## config.mk

```make
export PLATFORM = asap7
export DESIGN_NAME = prefetch_queue
export DESIGN_NICKNAME = d
export VERILOG_FILES = /design/src/rtl/prefetch_pkg.sv /design/src/rtl/prefetch_fifo.sv /design/src/rtl/prefetch_queue.sv
export SDC_FILE = /design/constraint.sdc
export NUM_CORES = 1
export LEC_CHECK = 0
export ABC_AREA = 1
export BUFFER_PORTS_ARGS = -buffer_cell BUFx2_ASAP7_75t_R
export CORE_MARGIN = 2
export CORE_UTILIZATION = 63
export CORNER = WC
export CTS_CLUSTER_DIAMETER = 15
export DETAILED_ROUTE_END_ITERATION = 8
export PLACE_DENSITY = 0.93
export SLEW_MARGIN = 5
export SYNTH_ARGS = -nofsm -noshare
export SYNTH_HDL_FRONTEND = slang
export SYNTH_SLANG_ARGS = --single-unit
```

## constraint.sdc

```tcl
# times in ps, capacitances in fF
create_clock -name clock -period 970 [get_ports clock]
set_clock_uncertainty 10 [all_clocks]
set_input_delay 48.5 -clock clock [delete_from_list [all_inputs] [get_ports clock]]
set_output_delay 48.5 -clock clock [all_outputs]
set_load 1 [all_outputs]
```

## src/rtl/prefetch_pkg.sv

```systemverilog
// Shared types for the instruction prefetch queue: FIFO entry layout and word helpers.
package prefetch_pkg;
  localparam int INST_WORD_BYTES = 4;

  typedef struct packed {
    logic [31:0] pc;
    logic [31:0] inst;
  } fetch_entry_t;

  function automatic logic [31:0] word_align(input logic [31:0] a);
    return {a[31:2], 2'b00};
  endfunction
endpackage

```

## src/rtl/prefetch_fifo.sv

```systemverilog
// Circular buffer of fetch entries; flush empties it in one cycle, head is read combinationally.
module prefetch_fifo
  import prefetch_pkg::*;
#(
  parameter int DEPTH = 4,
  localparam int AW = $clog2(DEPTH)
) (
  input  logic         clock,
  input  logic         reset,
  input  logic         i_push,
  input  logic         i_pop,
  input  logic         i_flush,
  input  fetch_entry_t i_wdata,
  output fetch_entry_t o_head,
  output logic [AW:0]  o_count
);
  fetch_entry_t r_mem [DEPTH];
  logic [AW-1:0] r_head, r_tail;
  logic [AW:0]   r_count;

  // Storage is not reset; validity is tracked entirely by r_count.
  always_ff @(posedge clock)
    if (i_push) r_mem[r_tail] <= i_wdata;

  always_ff @(posedge clock) begin
    if (reset || i_flush) begin
      r_head  <= '0;
      r_tail  <= '0;
      r_count <= '0;
    end else begin
      if (i_push) r_tail <= r_tail + 1'b1;
      if (i_pop)  r_head <= r_head + 1'b1;
      case ({i_push, i_pop})
        2'b10:   r_count <= r_count + 1'b1;
        2'b01:   r_count <= r_count - 1'b1;
        default: r_count <= r_count;
      endcase
    end
  end

  always_ff @(posedge clock)
    if (!reset && !i_flush)
      assert (!(i_push && !i_pop && r_count == (AW+1)'(DEPTH)));

  assign o_head  = r_mem[r_head];
  assign o_count = r_count;
endmodule

```

## src/rtl/prefetch_queue.sv

```systemverilog
// Fetch PC owner and prefetch buffer feeding decode. Optional perf counters: PREFETCH_PERF_EN.
module prefetch_queue
  import prefetch_pkg::*;
#(
  parameter int          DEPTH    = 4,
  parameter logic [31:0] RESET_PC = 32'h0000_0000
) (
  input  logic        clock,
  input  logic        reset,
  output logic        imem_req,
  output logic [31:0] imem_addr,
  input  logic [31:0] imem_rdata,
  input  logic        redirect,
  input  logic [31:0] redirect_pc,
  output logic        out_valid,
  input  logic        out_ready,
  output logic [31:0] out_pc,
  output logic [31:0] out_inst,
  output logic [31:0] perf_redirects,
  output logic [31:0] perf_empty_cycles
);
  localparam int CW = $clog2(DEPTH) + 1;

  logic [31:0]   r_fetch_pc, r_inflight_pc;
  logic          r_inflight;
  logic [CW-1:0] w_count;
  logic [CW:0]   w_used, w_limit;
  logic          w_valid, w_pop, w_push, w_issue;
  fetch_entry_t  w_head, w_wdata;

  assign w_valid = !reset && (w_count != '0);
  assign w_pop   = w_valid && out_ready && !redirect;
  assign w_push  = !reset && !redirect && r_inflight;
  // A pop this cycle frees a slot, so issue can resume in the same cycle decode unstalls.
  assign w_used  = {1'b0, w_count} + {{CW{1'b0}}, r_inflight};
  assign w_limit = (CW+1)'(DEPTH) + {{CW{1'b0}}, w_pop};
  assign w_issue = !reset && !redirect && (w_used < w_limit);

  assign w_wdata = '{pc: r_inflight_pc, inst: imem_rdata};

  always_ff @(posedge clock) begin
    if (reset) begin
      r_fetch_pc    <= RESET_PC;
      r_inflight    <= 1'b0;
      r_inflight_pc <= RESET_PC;
    end else if (redirect) begin
      r_fetch_pc <= word_align(redirect_pc);
      r_inflight <= 1'b0;
    end else begin
      r_inflight <= w_issue;
      if (w_issue) begin
        r_inflight_pc <= r_fetch_pc;
        r_fetch_pc    <= r_fetch_pc + 32'(INST_WORD_BYTES);
      end
    end
  end

  prefetch_fifo #(.DEPTH(DEPTH)) u_fifo (
    .clock   (clock),
    .reset   (reset),
    .i_push  (w_push),
    .i_pop   (w_pop),
    .i_flush (redirect),
    .i_wdata (w_wdata),
    .o_head  (w_head),
    .o_count (w_count)
  );

  assign imem_req  = w_issue;
  assign imem_addr = reset ? RESET_PC : r_fetch_pc;
  assign out_valid = w_valid;
  assign out_pc    = reset ? 32'h0 : w_head.pc;
  assign out_inst  = reset ? 32'h0 : w_head.inst;

`ifdef PREFETCH_PERF_EN
  logic [31:0] r_perf_redirects, r_perf_empty;
  always_ff @(posedge clock) begin
    if (reset) begin
      r_perf_redirects <= '0;
      r_perf_empty     <= '0;
    end else begin
      if (redirect)              r_perf_redirects <= r_perf_redirects + 32'd1;
      if (out_ready && !w_valid) r_perf_empty     <= r_perf_empty + 32'd1;
    end
  end
  assign perf_redirects    = r_perf_redirects;
  assign perf_empty_cycles = r_perf_empty;
`else
  assign perf_redirects    = 32'h0;
  assign perf_empty_cycles = 32'h0;
`endif
endmodule

```

* Word-level counts from Yosys, hierarchy flattened *
Memory sizes are Yosys's and may differ from the RTL's. A register that Yosys moved wholly into a read port is not among the register bits.
Index checks and enable logic that the tools add are counted.

cells by class
  add/subtract/negate cells = 7
  $lt $le $gt $ge = 1
  equal/unequal tests = 2
  mux-type cells = 10
  reductions and logical operators = 14
  bitwise logic cells = 1

operators by type and width
  kind                   number
  $mux 32                5
  $add 32x3->32 const B  1
  $logic_and 1x1->1      6
  $pmux 3 s2             1
  $add 2x1->2 const B    2
  $add 3x1->4            1
  $add 3x1->4 const A    1
  $lt 4x4->1             1
  $mux 2                 2
  $reduce_bool 2->1      2
  $add 3x1->3 const B    1
  $reduce_bool 3->1      1
  $sub 3x1->3 const B    1
  $eq 2x1->1 const B     1
  $eq 2x2->1 const B     1
  $logic_not 1->1        2
  $mux 1                 2
  $reduce_and 2->1       1
  $reduce_or 2->1        1
  $logic_or 1x1->1       1
  $not 1->1              1

word-level totals
  memory bits (writable) = 256
  bits in registers = 72
  input bits = 68
  logic and storage cells = 43
  memories = 1

memory list
  name          depth  width  read ports  clocked after Yosys merged registers in  wr ports  RTL line             text
  u_fifo.r_mem  4      64     1           1                                        1         prefetch_fifo.sv:17  fetch_entry_t r_mem [DEPTH];

* Longest topological paths before layout *
Gate-level depths: netlist of run 1.

  word-level depth = 9
  gate-level depth with buffers = 11

* By module *
A second synthesis of run 1 with hierarchy kept.

second synthesis, totals
  cells, all modules = 1913
  area, all modules = 236.838 µm²

by module, submodules not included
  module          area each (µm²)  instances  sequential area each (µm²)  cells an instance
  prefetch_fifo   164.069          1          77.274                      1237
  prefetch_queue  72.769           1          17.788                      676

* Least setup slack after synthesis of run 1 *
OpenSTA, ideal clock, no wires.

  path kind = register -> register
  from = register r_fetch_pc[2]
  to = register r_fetch_pc[21]
  path buffers = 0
  period minus slack after synthesis = 461.2 ps
  arrival = 421.3 ps
  path slack = 508.8 ps
  cell stages (with the launch flop) = 9
  data required time = 930.1 ps
  setup time = 29.9 ps
  path through = DFFHQNx1 > NOR2x1 > NAND2x2 > NOR2x1 > NAND2x2 > NOR2x1 > XOR2x2 > AOI21x1 > AOI21x1

between the ends
  cells in the longest elaborated chain, start to end = 3

ends and longest elaborated chain
  item                      RTL line              text
  start: declaration        prefetch_queue.sv:24  logic [31:0] r_fetch_pc, r_inflight_pc;
  start signal: assignment  prefetch_queue.sv:47  r_fetch_pc <= word_align(redirect_pc);
  start signal: assignment  prefetch_queue.sv:53  r_fetch_pc <= r_fetch_pc + 32'(INST_WORD_BYTES);
  $add 32x3->32             prefetch_queue.sv:53
  $mux 32                   prefetch_queue.sv:51  if (w_issue) begin
  $mux 32                   prefetch_queue.sv:46  end else if (redirect) begin

No other way between the ends. The select of a mux whose other input is x is not followed.
A chain may end at the register's enable or synchronous reset.

==> metrics.txt, run 1 <==
# TYPE chip_impl_metric gauge
chip_impl_metric{name="totalWireLength",unit="µm"} 4880
chip_impl_metric{name="setup_viol",unit=""} 0
chip_impl_metric{name="fmaxAchievable",unit="MHz"} 1250
chip_impl_info{name="worst_hold_check_path_type",value="in -> reg"} 1
chip_impl_metric{name="worst_ep_required_time",unit="ps"} 912
chip_impl_metric{name="finalWorstPathRequiredPeriod",unit="ps"} 797
chip_impl_metric{name="power.density",unit="nW/µm²"} 2780
chip_impl_metric{name="cts.clk_slew.worst_paths",unit="ps"} 23
chip_impl_info{name="timing.critical_path.to_type",value="output port"} 1
chip_impl_metric{name="initial_utilization",unit="%"} 64.2
chip_impl_metric{name="yosysTopAreaCellShare",unit="%"} 41.1
chip_impl_info{name="critical_path.most_common_cell",value="AO21x1_ASAP7_75t_R"} 1
chip_impl_info{name="cp_cell_sequence",value="INVx4, BUFx5, AO21x1, AO21x1, AOI21x1, BUFx2"} 1
chip_impl_metric{name="avgSynthCellArea",unit="µm²"} 0.126
chip_impl_info{name="yosysTopAreaCell",value="DFFHQNx1_ASAP7_75t_R"} 1
chip_impl_metric{name="max_slew_margin",unit="%"} 11.1
chip_impl_info{name="r2r_end",value="u_fifo.r_mem[2][23]"} 1
chip_impl_metric{name="m3_length",unit="µm"} 2430
chip_impl_info{name="r2r_start",value="r_inflight"} 1
chip_impl_metric{name="maxSlewViolCount",unit=""} 0
chip_impl_metric{name="antenna_violating_nets_remaining",unit=""} 0
chip_impl_metric{name="synth_seq_cells",unit=""} 318
chip_impl_metric{name="cp_data_arrival_time",unit="ps"} 739
chip_impl_metric{name="clkLatencyLatePin",unit="ps"} 140
chip_impl_info{name="timing.critical_path.to",value="out_inst[26]"} 1
chip_impl_metric{name="synth.cell_area",unit="µm²"} 225
chip_impl_metric{name="die_area",unit="µm²"} 525
chip_impl_metric{name="vias_in_the_first_global_route",unit=""} 15100
chip_impl_metric{name="layout.core_utilization",unit="%"} 72.6
chip_impl_metric{name="avgRoutedWirePerCell",unit="µm"} 2.18
chip_impl_info{name="critical_path_start_type",value="register"} 1
chip_impl_metric{name="detail_route.drc_violations",unit=""} 0
chip_impl_metric{name="grt_overflow_total",unit=""} 0
chip_impl_info{name="yosysMostFrequentCell",value="AO21x1_ASAP7_75t_R"} 1
chip_impl_metric{name="rrSetupSlack",unit="ps"} 357
chip_impl_metric{name="preCtsSetupSlack",unit="ps"} 320
chip_impl_metric{name="synth_cells",unit=""} 1790
chip_impl_metric{name="die_height",unit="µm"} 22.9
chip_impl_metric{name="detailroute.wirelength.m4",unit="µm"} 551
chip_impl_info{name="root_buffer_cell",value="BUFx4_ASAP7_75t_R"} 1
chip_impl_info{name="critPathKind",value="reg -> out"} 1
chip_impl_info{name="run_status",value="completed"} 1
chip_impl_metric{name="globalplace.congestion",unit=""} 0.552
chip_impl_metric{name="drt-initial-drc-count",unit=""} 335
chip_impl_metric{name="detail_route.wirelength.m2",unit="µm"} 1750
chip_impl_metric{name="cts_buffers",unit=""} 38
chip_impl_metric{name="synth-seq-area-share",unit="%"} 41.1
chip_impl_metric{name="final.fill_count",unit=""} 1464
chip_impl_metric{name="post-dp-hpwl",unit="µm"} 3060
chip_impl_metric{name="sequential_cell_area",unit="µm²"} 92.8
chip_impl_metric{name="ys_types",unit=""} 26
chip_impl_info{name="synth_top_cells_by_count",value="408 x AO21x1_ASAP7_75t_R, 318 x DFFHQNx1_ASAP7_75t_R, 208 x NOR2x1_ASAP7_75t_R"} 1
chip_impl_info{name="rsz0062_at_grt",value="no"} 1
chip_impl_metric{name="critical-path-max-stage-delay",unit="ps"} 180
chip_impl_metric{name="synth_async_sr_flop_share",unit="%"} 0
chip_impl_metric{name="max-clock-path-buffers",unit=""} 3
chip_impl_metric{name="finalSetupTns",unit="ps"} 0
chip_impl_metric{name="rr_worst_depth",unit=""} 9
chip_impl_metric{name="die_width",unit="µm"} 22.9
chip_impl_metric{name="cts_num_sinks",unit=""} 318
chip_impl_metric{name="n_antenna_cell",unit=""} 0
chip_impl_metric{name="finalHoldViolations",unit=""} 0
chip_impl_metric{name="worst-slew-pin-transition",unit="ps"} 284
chip_impl_metric{name="vias_per_cell",unit=""} 7.35
chip_impl_metric{name="worst_slack",unit="ps"} 173
chip_impl_metric{name="drive_above_1_share",unit="%"} 30.3
chip_impl_metric{name="number_of_nets_in_the_finished_design",unit=""} 2145
chip_impl_metric{name="detailroute.via_count",unit=""} 16500
chip_impl_metric{name="gr-usage-all-layers",unit="%"} 10.8
chip_impl_metric{name="yosys_warn_count",unit=""} 1
chip_impl_info{name="post_synth_main_area_contributors",value="DFFHQNx1_ASAP7_75t_R 41%, AO21x1_ASAP7_75t_R 16%, NOR2x1_ASAP7_75t_R 8.1%"} 1
chip_impl_metric{name="grt_first_pass_wirelength",unit="µm"} 7700
chip_impl_metric{name="final_period_utilization",unit="%"} 82.2
chip_impl_metric{name="core_area",unit="µm²"} 351
chip_impl_metric{name="areaGrowthSynthToFinish",unit="%"} 13.1
chip_impl_metric{name="io-pin-count",unit=""} 230
chip_impl_metric{name="static-leakage-power",unit="nW"} 3130
chip_impl_metric{name="rows",unit=""} 69
chip_impl_metric{name="max-cap-violations",unit=""} 0
chip_impl_metric{name="port_buffers",unit=""} 159
chip_impl_metric{name="cts_resized",unit=""} 0
chip_impl_metric{name="vdd.ir_drop.worst",unit="mV"} 0.973
chip_impl_metric{name="firstDrtPassIters",unit=""} 4
chip_impl_info{name="cts_tree",value="done"} 1
chip_impl_metric{name="largest_net_degree_at_the_start_of_global_routing",unit=""} 86
chip_impl_metric{name="worst_hold_slack",unit="ps"} 7.13
chip_impl_info{name="cpMaxStageDelayCell",value="DFFHQNx3_ASAP7_75t_R"} 1
chip_impl_metric{name="path_max_fanout",unit=""} 85
chip_impl_info{name="synth_top_flop_cell",value="DFFHQNx1_ASAP7_75t_R"} 1
chip_impl_metric{name="htree_levels",unit=""} 2
chip_impl_metric{name="multi_input_gate_area_in_the_final_layout",unit="µm²"} 113
## routing by layer
layer,global-route usage (%),vias to the layer above,part of all wire [%]
M7,0,-,0
M6,0,0,0
M5,2.16,0,3.0
M4,3.51,187,11
M3,22.7,1091,50
M2,23.8,8840,36
M1,-,6358,-
## timing repair
action,in CTS,in global routing
endpoints found under the hold margin,161,3
setup buffers,0,0
hold buffers,203,3
setup endpoints to repair,0,0
## sequential cells by signal, summed over array words and instances, names as in the netlist, named ones only
name and flops:
u_fifo.r_head 2, u_fifo.r_mem 248, u_fifo.r_tail 2, r_inflight 1, r_inflight_pc 30, u_fifo.o_count 3
r_fetch_pc 30
## logic make-up after synthesis
family          count (synthesis)  share of synthesized area (%)
compound gates                705                           30.5
simple gates                  461                           18.5
flops                         318                           41.1
buf+inv                       287                           8.61
xor+xnor                       18                           1.28
other cells                     1                         0.0194
## worst max-delay path, delay by kind of cell (launching register included)
kind / cells / cell delay [ps]
buffers and inverters: 3 / 308
flip-flops: 1 / 180
AO/OA/AOI/OAI: 3 / 87
## through the flow
stage / area (µm²) / total power (W) / instances
6_report: 255 / 0.000708 / 2243
5_1_grt: 255 / 0.000727 / 2243
4_1_cts: 255 / 0.000708 / 2240
3_5_place_dp: 230 / 0.000465 / 1969
3_3_place_gp: 230 / 0.000463 / 1969
2_1_floorplan: 228 / 0.000446 / 1857
## layout make-up
cell class / count / share of cell area, %
tie: 68 / 1.17
inverter: 80 / 1.41
tap: 138 / 1.58
timing repair buffer: 387 / 11.3
clock inverter: 2 / 0.0572
multi-input combinational: 1184 / 44.4
sequential: 318 / 36.4
clock buffer: 66 / 3.65
## power by group
| part | internal (W) | total, W | switching (W) |
|---|---|---|---|
| combinational | 0.0000647 | 0.000116 | 0.0000495 |
| sequential | 0.000334 | 0.000351 | 0.0000154 |
| clock | 0.000137 | 0.000242 | 0.000104 |
## worst min path at each step
stage,cells after the start,end,start
2_1_floorplan,2,r_fetch_pc[15],redirect_pc[15]
5_1_grt,6,r_fetch_pc[28],redirect_pc[28]
6_report,6,r_fetch_pc[5],redirect_pc[5]
3_3_place_gp,3,r_fetch_pc[14],redirect_pc[14]
3_5_place_dp,3,r_fetch_pc[15],redirect_pc[15]
4_1_cts,6,r_fetch_pc[14],redirect_pc[14]
## cells in the final DEF (no fill, tap or decap), types with 11 or more instances in the layout
| cell type | netlist | layout |
|---|---|---|
| BUFx2_ASAP7_75t_R | 166 | 389 |
| NAND2x1_ASAP7_75t_R | 193 | 193 |
| DFFHQNx1_ASAP7_75t_R | 318 | 316 |
| AND3x1_ASAP7_75t_R | 11 | 11 |
| TIELOx1_ASAP7_75t_R | 1 | 68 |
| INVx1_ASAP7_75t_R | 79 | 77 |
| AOI21x1_ASAP7_75t_R | 144 | 144 |
| BUFx8_ASAP7_75t_R | 0 | 35 |
| NOR2x1_ASAP7_75t_R | 208 | 208 |
| OAI21x1_ASAP7_75t_R | 15 | 15 |
| OA21x2_ASAP7_75t_R | 127 | 127 |
| AO21x1_ASAP7_75t_R | 408 | 408 |
| XOR2x2_ASAP7_75t_R | 17 | 17 |
| AND2x2_ASAP7_75t_R | 24 | 24 |
Note: power is estimated with default switching activity, not from simulation.
==> run 2, diff against run 1 <==
--- a/config.mk
+++ b/config.mk
@@ -8,11 +8,11 @@
 export ABC_AREA = 1
 export BUFFER_PORTS_ARGS = -buffer_cell BUFx2_ASAP7_75t_R
 export CORE_MARGIN = 2
-export CORE_UTILIZATION = 63
+export CORE_UTILIZATION = 59
 export CORNER = WC
 export CTS_CLUSTER_DIAMETER = 15
 export DETAILED_ROUTE_END_ITERATION = 8
-export PLACE_DENSITY = 0.93
+export PLACE_DENSITY = 0.89
 export SLEW_MARGIN = 5
 export SYNTH_ARGS = -nofsm -noshare
 export SYNTH_HDL_FRONTEND = slang
==> constraint.sdc (replaced) <==
# times in ps, capacitances in fF
create_clock -name clock -period 750 [get_ports clock]
set_clock_uncertainty 10 [all_clocks]
set_input_delay 37.5 -clock clock [delete_from_list [all_inputs] [get_ports clock]]
set_output_delay 37.5 -clock clock [all_outputs]
set_load 1 [all_outputs]
==> metrics.txt, run 2 (same netlist as run 1, synthesis figures left out) <==
# TYPE chip_impl_metric gauge
chip_impl_info{name="run_status",value="completed"} 1
chip_impl_metric{name="maxSlewViolCount",unit=""} 0
chip_impl_metric{name="port_buffers",unit=""} 159
chip_impl_info{name="critical_path_start_type",value="register"} 1
chip_impl_metric{name="vdd.ir_drop.worst",unit="mV"} 1.59
chip_impl_metric{name="gr-usage-all-layers",unit="%"} 10.4
chip_impl_metric{name="switching_share",unit="%"} 23.8
chip_impl_metric{name="internal_power",unit="W"} 0.000705
chip_impl_metric{name="postLayoutCellArea",unit="µm²"} 259
chip_impl_metric{name="cts_buffers",unit=""} 39
chip_impl_metric{name="path_buf_inv",unit=""} 3
chip_impl_metric{name="net-switching-power",unit="W"} 0.000221
chip_impl_metric{name="worst_ep_required_time",unit="ps"} 703
chip_impl_info{name="critical-path-top-delay-family",value="buffers and inverters"} 1
chip_impl_metric{name="die_height",unit="µm"} 23.5
chip_impl_metric{name="postPlaceCellArea",unit="µm²"} 231
chip_impl_info{name="critical_path.most_common_cell",value="AO21x1_ASAP7_75t_R"} 1
chip_impl_metric{name="drt-initial-drc-count",unit=""} 275
chip_impl_info{name="layout.cells.most_common_list",value="421 x BUFx2_ASAP7_75t_R, 408 x AO21x1_ASAP7_75t_R, 316 x DFFHQNx1_ASAP7_75t_R"} 1
chip_impl_metric{name="grt_overflow_total",unit=""} 0
chip_impl_info{name="timing.critical_path.to_type",value="output port"} 1
chip_impl_metric{name="setup_viol",unit=""} 0
chip_impl_metric{name="cp_data_arrival_time",unit="ps"} 671
chip_impl_metric{name="grt_first_pass_wirelength",unit="µm"} 7830
chip_impl_metric{name="drive_above_1_share",unit="%"} 31.6
chip_impl_metric{name="rr_worst_depth",unit=""} 10
chip_impl_metric{name="initial_utilization",unit="%"} 60.3
chip_impl_metric{name="final.fill_count",unit=""} 1598
chip_impl_metric{name="worst_hold_slack",unit="ps"} 7.55
chip_impl_metric{name="min_delay_path_depth",unit=""} 5
chip_impl_metric{name="die_width",unit="µm"} 23.5
chip_impl_metric{name="part_of_the_power_in_combinational_logic",unit="%"} 16.5
chip_impl_metric{name="number_of_nets_in_the_finished_design",unit=""} 2189
chip_impl_metric{name="cts.clk_slew.worst_paths",unit="ps"} 22
chip_impl_metric{name="worst_slack",unit="ps"} 31.9
chip_impl_metric{name="detail_route.drc_violations",unit=""} 0
chip_impl_metric{name="vias_in_the_first_global_route",unit=""} 15400
chip_impl_metric{name="preCtsSetupSlack",unit="ps"} 161
chip_impl_metric{name="globalplace.congestion",unit=""} 0.550
chip_impl_metric{name="max_slew_margin",unit="%"} 15.5
chip_impl_info{name="critPathKind",value="reg -> out"} 1
chip_impl_metric{name="clkLatencyLatePin",unit="ps"} 143
chip_impl_metric{name="worst-slew-pin-transition",unit="ps"} 270
chip_impl_metric{name="max-clock-path-buffers",unit=""} 3
chip_impl_info{name="worst_hold_check_path_type",value="in -> reg"} 1
chip_impl_metric{name="critical-path-max-stage-delay",unit="ps"} 161
chip_impl_metric{name="power.share.clock",unit="%"} 34.6
chip_impl_metric{name="power",unit="W"} 0.000928
chip_impl_metric{name="max-cap-violations",unit=""} 0
chip_impl_info{name="cpMaxStageDelayCell",value="DFFHQNx3_ASAP7_75t_R"} 1
chip_impl_metric{name="pwr-share-seq",unit="%"} 48.9
chip_impl_metric{name="die_area",unit="µm²"} 555
chip_impl_metric{name="finalHoldViolations",unit=""} 0
chip_impl_metric{name="largest_net_degree_at_the_start_of_global_routing",unit=""} 105
chip_impl_metric{name="path_max_fanout",unit=""} 56
chip_impl_metric{name="vias_per_cell",unit=""} 7.23
chip_impl_metric{name="crit_cells",unit=""} 6
chip_impl_metric{name="largest_register_ffs",unit=""} 248
chip_impl_info{name="top_register",value="u_fifo.r_mem"} 1
chip_impl_metric{name="io-pin-count",unit=""} 230
chip_impl_metric{name="areaGrowthSynthToFinish",unit="%"} 14.8
chip_impl_info{name="commonest_non_fill_non_tap_cell_in_the_layout",value="BUFx2_ASAP7_75t_R"} 1
chip_impl_info{name="biggestRegsByFlops",value="u_fifo.r_mem x248, r_fetch_pc x30, r_inflight_pc x30"} 1
chip_impl_metric{name="n_antenna_cell",unit=""} 0
chip_impl_info{name="root_buffer_cell",value="BUFx4_ASAP7_75t_R"} 1
chip_impl_metric{name="power.density",unit="nW/µm²"} 3590
chip_impl_metric{name="number_of_setup_buffers_added_after_cts",unit=""} 0
chip_impl_metric{name="rows",unit=""} 71
chip_impl_metric{name="totalWireLength",unit="µm"} 4980
chip_impl_metric{name="detailroute.via_count",unit=""} 16500
chip_impl_metric{name="htree_levels",unit=""} 2
chip_impl_metric{name="fmaxAchievable",unit="MHz"} 1390
chip_impl_metric{name="final_period_utilization",unit="%"} 95.7
chip_impl_metric{name="antenna_violating_nets_remaining",unit=""} 0
chip_impl_info{name="cp_cell_sequence",value="INVx5, BUFx5, AO21x1, AO21x1, AOI21x1, BUFx2"} 1
chip_impl_info{name="cts_tree",value="done"} 1
chip_impl_metric{name="avgRoutedWirePerCell",unit="µm"} 2.17
chip_impl_metric{name="cts_num_sinks",unit=""} 318
chip_impl_metric{name="static-leakage-power",unit="nW"} 3220
chip_impl_metric{name="post-dp-hpwl",unit="µm"} 3030
chip_impl_metric{name="core_area",unit="µm²"} 374
chip_impl_metric{name="firstDrtPassIters",unit=""} 4
chip_impl_metric{name="finalWorstPathRequiredPeriod",unit="ps"} 718
run 2: cell count changes in the layout (fill, tap and decap cells not counted), moves of 3 or more:
cell                previous run  this run
BUFx6f_ASAP7_75t_R             1         5
BUFx3_ASAP7_75t_R              5         9
BUFx4f_ASAP7_75t_R             5         8
BUFx2_ASAP7_75t_R            389       421
run 2: path summary, 6_finish.rpt:
| check | startpoint | to | slack [ps] |
|---|---|---|---|
| setup reg to reg | u_fifo.o_count[0] | r_fetch_pc[7] | 148 |
| hold reg to reg | r_fetch_pc[31] | r_inflight_pc[31] | 85 |
| hold / removal | redirect | u_fifo.o_count[2] | 8 |
| setup / recovery | register | out_pc[19] | 32 |
run 2: worst register-to-register path, stage delays in order, from the launching register on:
cell                  delay [ps]
DFFHQNx1_ASAP7_75t_R         105
NOR2x1_ASAP7_75t_R            37
AND2x2_ASAP7_75t_R            40
INVx1_ASAP7_75t_R             17
OAI21x1_ASAP7_75t_R           26
AOI21x1_ASAP7_75t_R          114
BUFx3_ASAP7_75t_R            105
AOI22x1_ASAP7_75t_R           34
BUFx2_ASAP7_75t_R             41
AOI21x1_ASAP7_75t_R           17
BUFx2_ASAP7_75t_R             37
run 2: power by group through the flow:
stage               logic (W)  clock network, W  registers [W]
finish               0.000153          0.000322       0.000454
global route         0.000161          0.000337       0.000455
CTS                  0.000150          0.000323       0.000453
detailed placement   0.000136                 0       0.000466
global placement     0.000134                 0       0.000465
floorplan            0.000115                 0       0.000461
run 2: stage by stage:
stage               util, %  std cells  TNS (ps)
global route           69.3       2289    -0.614
CTS                    69.0       2278         0
finish                 69.3       2289         0
detailed placement     61.9       1978         0
global placement       61.9       1978         0
floorplan                 -       1857         0
run 2: layer usage:
metal | vias up | global-route usage, % | wire length, µm
M7 | - | 0 | 0
M6 | 0 | 0 | 0
M5 | 0 | 2.11 | 169
M4 | 169 | 3.36 | 604
M3 | 1149 | 21.7 | 2420
M2 | 8780 | 23.1 | 1780
M1 | 6444 | - | -
run 2: final cells by class:
class	count	area (µm²)	area share (%)
clock buffer	66	9.67	3.73
sequential	318	92.8	35.8
tap	142	4.14	1.60
tie	68	2.97	1.15
timing repair buffer	430	32.3	12.5
clock inverter	1	0.0729	0.0282
multi-input combinational	1184	113	43.8
inverter	80	3.60	1.39
run 2: repair_timing:
action / 4_1_cts / 5_1_grt
resized for setup: 0 / 1
hold buffers: 233 / 11
setup endpoints to repair: 0 / 20
hold endpoints to repair: 168 / 13
==> run 3, diff against run 2 <==
--- a/config.mk
+++ b/config.mk
@@ -7,12 +7,14 @@
 export LEC_CHECK = 0
 export ABC_AREA = 1
 export BUFFER_PORTS_ARGS = -buffer_cell BUFx2_ASAP7_75t_R
+export CELL_PAD_IN_SITES_DETAIL_PLACEMENT = 1
+export CELL_PAD_IN_SITES_GLOBAL_PLACEMENT = 1
 export CORE_MARGIN = 2
-export CORE_UTILIZATION = 59
+export CORE_UTILIZATION = 46
 export CORNER = WC
 export CTS_CLUSTER_DIAMETER = 15
 export DETAILED_ROUTE_END_ITERATION = 8
-export PLACE_DENSITY = 0.89
+export PLACE_DENSITY = 0.88
 export SLEW_MARGIN = 5
 export SYNTH_ARGS = -nofsm -noshare
 export SYNTH_HDL_FRONTEND = slang
==> metrics.txt, run 3 (same netlist as run 1, synthesis figures left out) <==
# TYPE chip_impl_metric gauge
chip_impl_metric{name="io-pin-count",unit=""} 230
chip_impl_metric{name="htree_levels",unit=""} 1
chip_impl_metric{name="multi_input_gate_area_in_the_final_layout",unit="µm²"} 113
chip_impl_metric{name="vias_per_cell",unit=""} 7.22
chip_impl_metric{name="finalSetupTns",unit="ps"} 0
chip_impl_metric{name="globalplace.congestion",unit=""} 0.541
chip_impl_metric{name="cts_hold_buf",unit=""} 201
chip_impl_metric{name="rows",unit=""} 81
chip_impl_info{name="biggestRegsByFlops",value="u_fifo.r_mem x248, r_fetch_pc x30, r_inflight_pc x30"} 1
chip_impl_metric{name="largest_net_degree_at_the_start_of_global_routing",unit=""} 115
chip_impl_metric{name="detail_route.drc_violations",unit=""} 0
chip_impl_metric{name="vdd.ir_drop.worst",unit="mV"} 3.27
chip_impl_metric{name="static-leakage-power",unit="nW"} 3160
chip_impl_metric{name="n_antenna_cell",unit=""} 0
chip_impl_metric{name="rrSetupSlack",unit="ps"} 143
chip_impl_metric{name="largest_register_ffs",unit=""} 248
chip_impl_metric{name="cp_data_arrival_time",unit="ps"} 637
chip_impl_metric{name="finalWorstPathRequiredPeriod",unit="ps"} 684
chip_impl_metric{name="port_buffers",unit=""} 159
chip_impl_metric{name="worst_ep_required_time",unit="ps"} 703
chip_impl_info{name="root_buffer_cell",value="BUFx8_ASAP7_75t_R"} 1
chip_impl_metric{name="detailroute.via_count",unit=""} 16100
chip_impl_metric{name="die_height",unit="µm"} 26.1
chip_impl_metric{name="max-clock-path-buffers",unit=""} 3
chip_impl_metric{name="sequential_cell_area",unit="µm²"} 92.8
chip_impl_metric{name="avgRoutedWirePerCell",unit="µm"} 2.45
chip_impl_metric{name="power.density",unit="nW/µm²"} 3620
chip_impl_info{name="cts_tree",value="done"} 1
chip_impl_info{name="layout.cells.most_common_list",value="408 x AO21x1_ASAP7_75t_R, 372 x BUFx2_ASAP7_75t_R, 316 x DFFHQNx1_ASAP7_75t_R"} 1
chip_impl_metric{name="worst_slack",unit="ps"} 65.7
chip_impl_metric{name="drive_above_1_share",unit="%"} 29.1
chip_impl_metric{name="clkLatencyLatePin",unit="ps"} 126
chip_impl_metric{name="final_period_utilization",unit="%"} 91.2
chip_impl_metric{name="vias_in_the_first_global_route",unit=""} 15800
chip_impl_metric{name="cts_num_sinks",unit=""} 318
chip_impl_info{name="r2r_end",value="r_fetch_pc[6]"} 1
chip_impl_metric{name="max_slew_margin",unit="%"} -30.1
chip_impl_metric{name="post-dp-hpwl",unit="µm"} 3370
chip_impl_info{name="critPathKind",value="reg -> out"} 1
chip_impl_metric{name="rr_worst_depth",unit=""} 9
chip_impl_info{name="failed_checks",value="max-slew violations"} 1
chip_impl_metric{name="maxSlewViolCount",unit=""} 95
chip_impl_info{name="run_status",value="finished with violations"} 1
chip_impl_info{name="commonest_non_fill_non_tap_cell_in_the_layout",value="AO21x1_ASAP7_75t_R"} 1
chip_impl_info{name="worst_hold_check_path_type",value="in -> reg"} 1
chip_impl_metric{name="number_of_setup_buffers_added_after_cts",unit=""} 0
chip_impl_info{name="timing.critical_path.to_type",value="output port"} 1
chip_impl_metric{name="cts_buffers",unit=""} 19
chip_impl_info{name="critical_path_start_type",value="register"} 1
chip_impl_metric{name="fmaxAchievable",unit="MHz"} 1460
chip_impl_metric{name="worst-slew-pin-transition",unit="ps"} 416
chip_impl_metric{name="die_area",unit="µm²"} 683
chip_impl_metric{name="firstDrtPassIters",unit=""} 4
chip_impl_info{name="top_register",value="u_fifo.r_mem"} 1
chip_impl_info{name="hold_path.startpoint",value="redirect"} 1
chip_impl_metric{name="core_area",unit="µm²"} 483
chip_impl_metric{name="areaGrowthSynthToFinish",unit="%"} 13.1
chip_impl_metric{name="path_max_fanout",unit=""} 114
chip_impl_metric{name="drt-initial-drc-count",unit=""} 345
chip_impl_metric{name="grt_first_pass_wirelength",unit="µm"} 8490
chip_impl_info{name="r2r_start",value="u_fifo.o_count[0]"} 1
chip_impl_metric{name="min_delay_path_depth",unit=""} 4
chip_impl_metric{name="grt_overflow_total",unit=""} 0
chip_impl_metric{name="initial_utilization",unit="%"} 46.7
chip_impl_metric{name="totalWireLength",unit="µm"} 5460
chip_impl_metric{name="cts_resized",unit=""} 0
chip_impl_metric{name="die_width",unit="µm"} 26.1
chip_impl_metric{name="finalNonFillerCells",unit=""} 2232
chip_impl_info{name="rsz0062_at_grt",value="no"} 1
chip_impl_metric{name="number_of_nets_in_the_finished_design",unit=""} 2126
chip_impl_metric{name="preCtsSetupSlack",unit="ps"} 154
chip_impl_metric{name="final.fill_count",unit=""} 3381
chip_impl_metric{name="gr-usage-all-layers",unit="%"} 9.38
chip_impl_metric{name="antenna_violating_nets_remaining",unit=""} 0
chip_impl_info{name="hold-path-endpoint",value="r_fetch_pc[25]"} 1
chip_impl_metric{name="cts.clk_slew.worst_paths",unit="ps"} 23
chip_impl_metric{name="post-place-cells",unit=""} 1998
chip_impl_metric{name="max-cap-violations",unit=""} 0
chip_impl_metric{name="finalHoldViolations",unit=""} 0
chip_impl_metric{name="setup_viol",unit=""} 0
==> run 3: critical path: stages (launching register included) <==
cell and delay [ps]:
DFFHQNx3_ASAP7_75t_R 144, BUFx6f_ASAP7_75t_R 65, AO21x1_ASAP7_75t_R 76, AO21x1_ASAP7_75t_R 39, AOI21x1_ASAP7_75t_R 26, BUFx2_ASAP7_75t_R 42
==> run 3: cell type report <==
| class | count | share of cell area [%] |
|---|---|---|
| Tie cell | 68 | 1.17 |
| Timing Repair Buffer | 387 | 11.4 |
| Sequential cell | 318 | 36.4 |
| Tap cell | 162 | 1.85 |
| Clock inverter | 2 | 0.166 |
| Clock buffer | 31 | 3.23 |
| Inverter | 80 | 1.41 |
| Multi-Input combinational cell | 1184 | 44.4 |
==> run 3: metal layers <==
metal | track usage [%] | wire length, µm
M7 | 0 | 0
M6 | 0 | 0
M5 | 1.56 | 143
M4 | 2.38 | 459
M3 | 20.5 | 2760
M2 | 20.8 | 2090
==> run 3: power breakdown <==
group / switching (W) / total, W / internal, W
logic: 0.0000652 / 0.000150 / 0.0000833
clock network: 0.000138 / 0.000321 / 0.000182
registers: 0.0000200 / 0.000453 / 0.000433
==> run 3: worst max path at each step <==
stage	start	end	slack [ps]	cells past startpoint
floorplan	r_fetch_pc[2]	r_fetch_pc[21]	289	8
global placement	reset	r_fetch_pc[4]	161	9
detailed placement	reset	r_fetch_pc[5]	154	9
global route	register	out_inst[17]	76	6
CTS	register	out_inst[16]	102	6
finish	register	out_pc[16]	66	5
==> run 3: metrics by stage <==
| step | power (W) | instance area (µm²) | hold WS (ps) | utilization (%) |
|---|---|---|---|---|
| final | 0.000925 | 255 | 7.33 | 52.8 |
| after global routing | 0.000948 | 255 | 4.87 | 52.8 |
| after CTS | 0.000925 | 255 | 1.05 | 52.8 |
| after detailed placement | 0.000603 | 232 | 65.9 | 48.0 |
| after global placement | 0.000600 | 232 | 65.1 | 48.0 |
| after floorplan | 0.000576 | 228 | 36.8 | - |
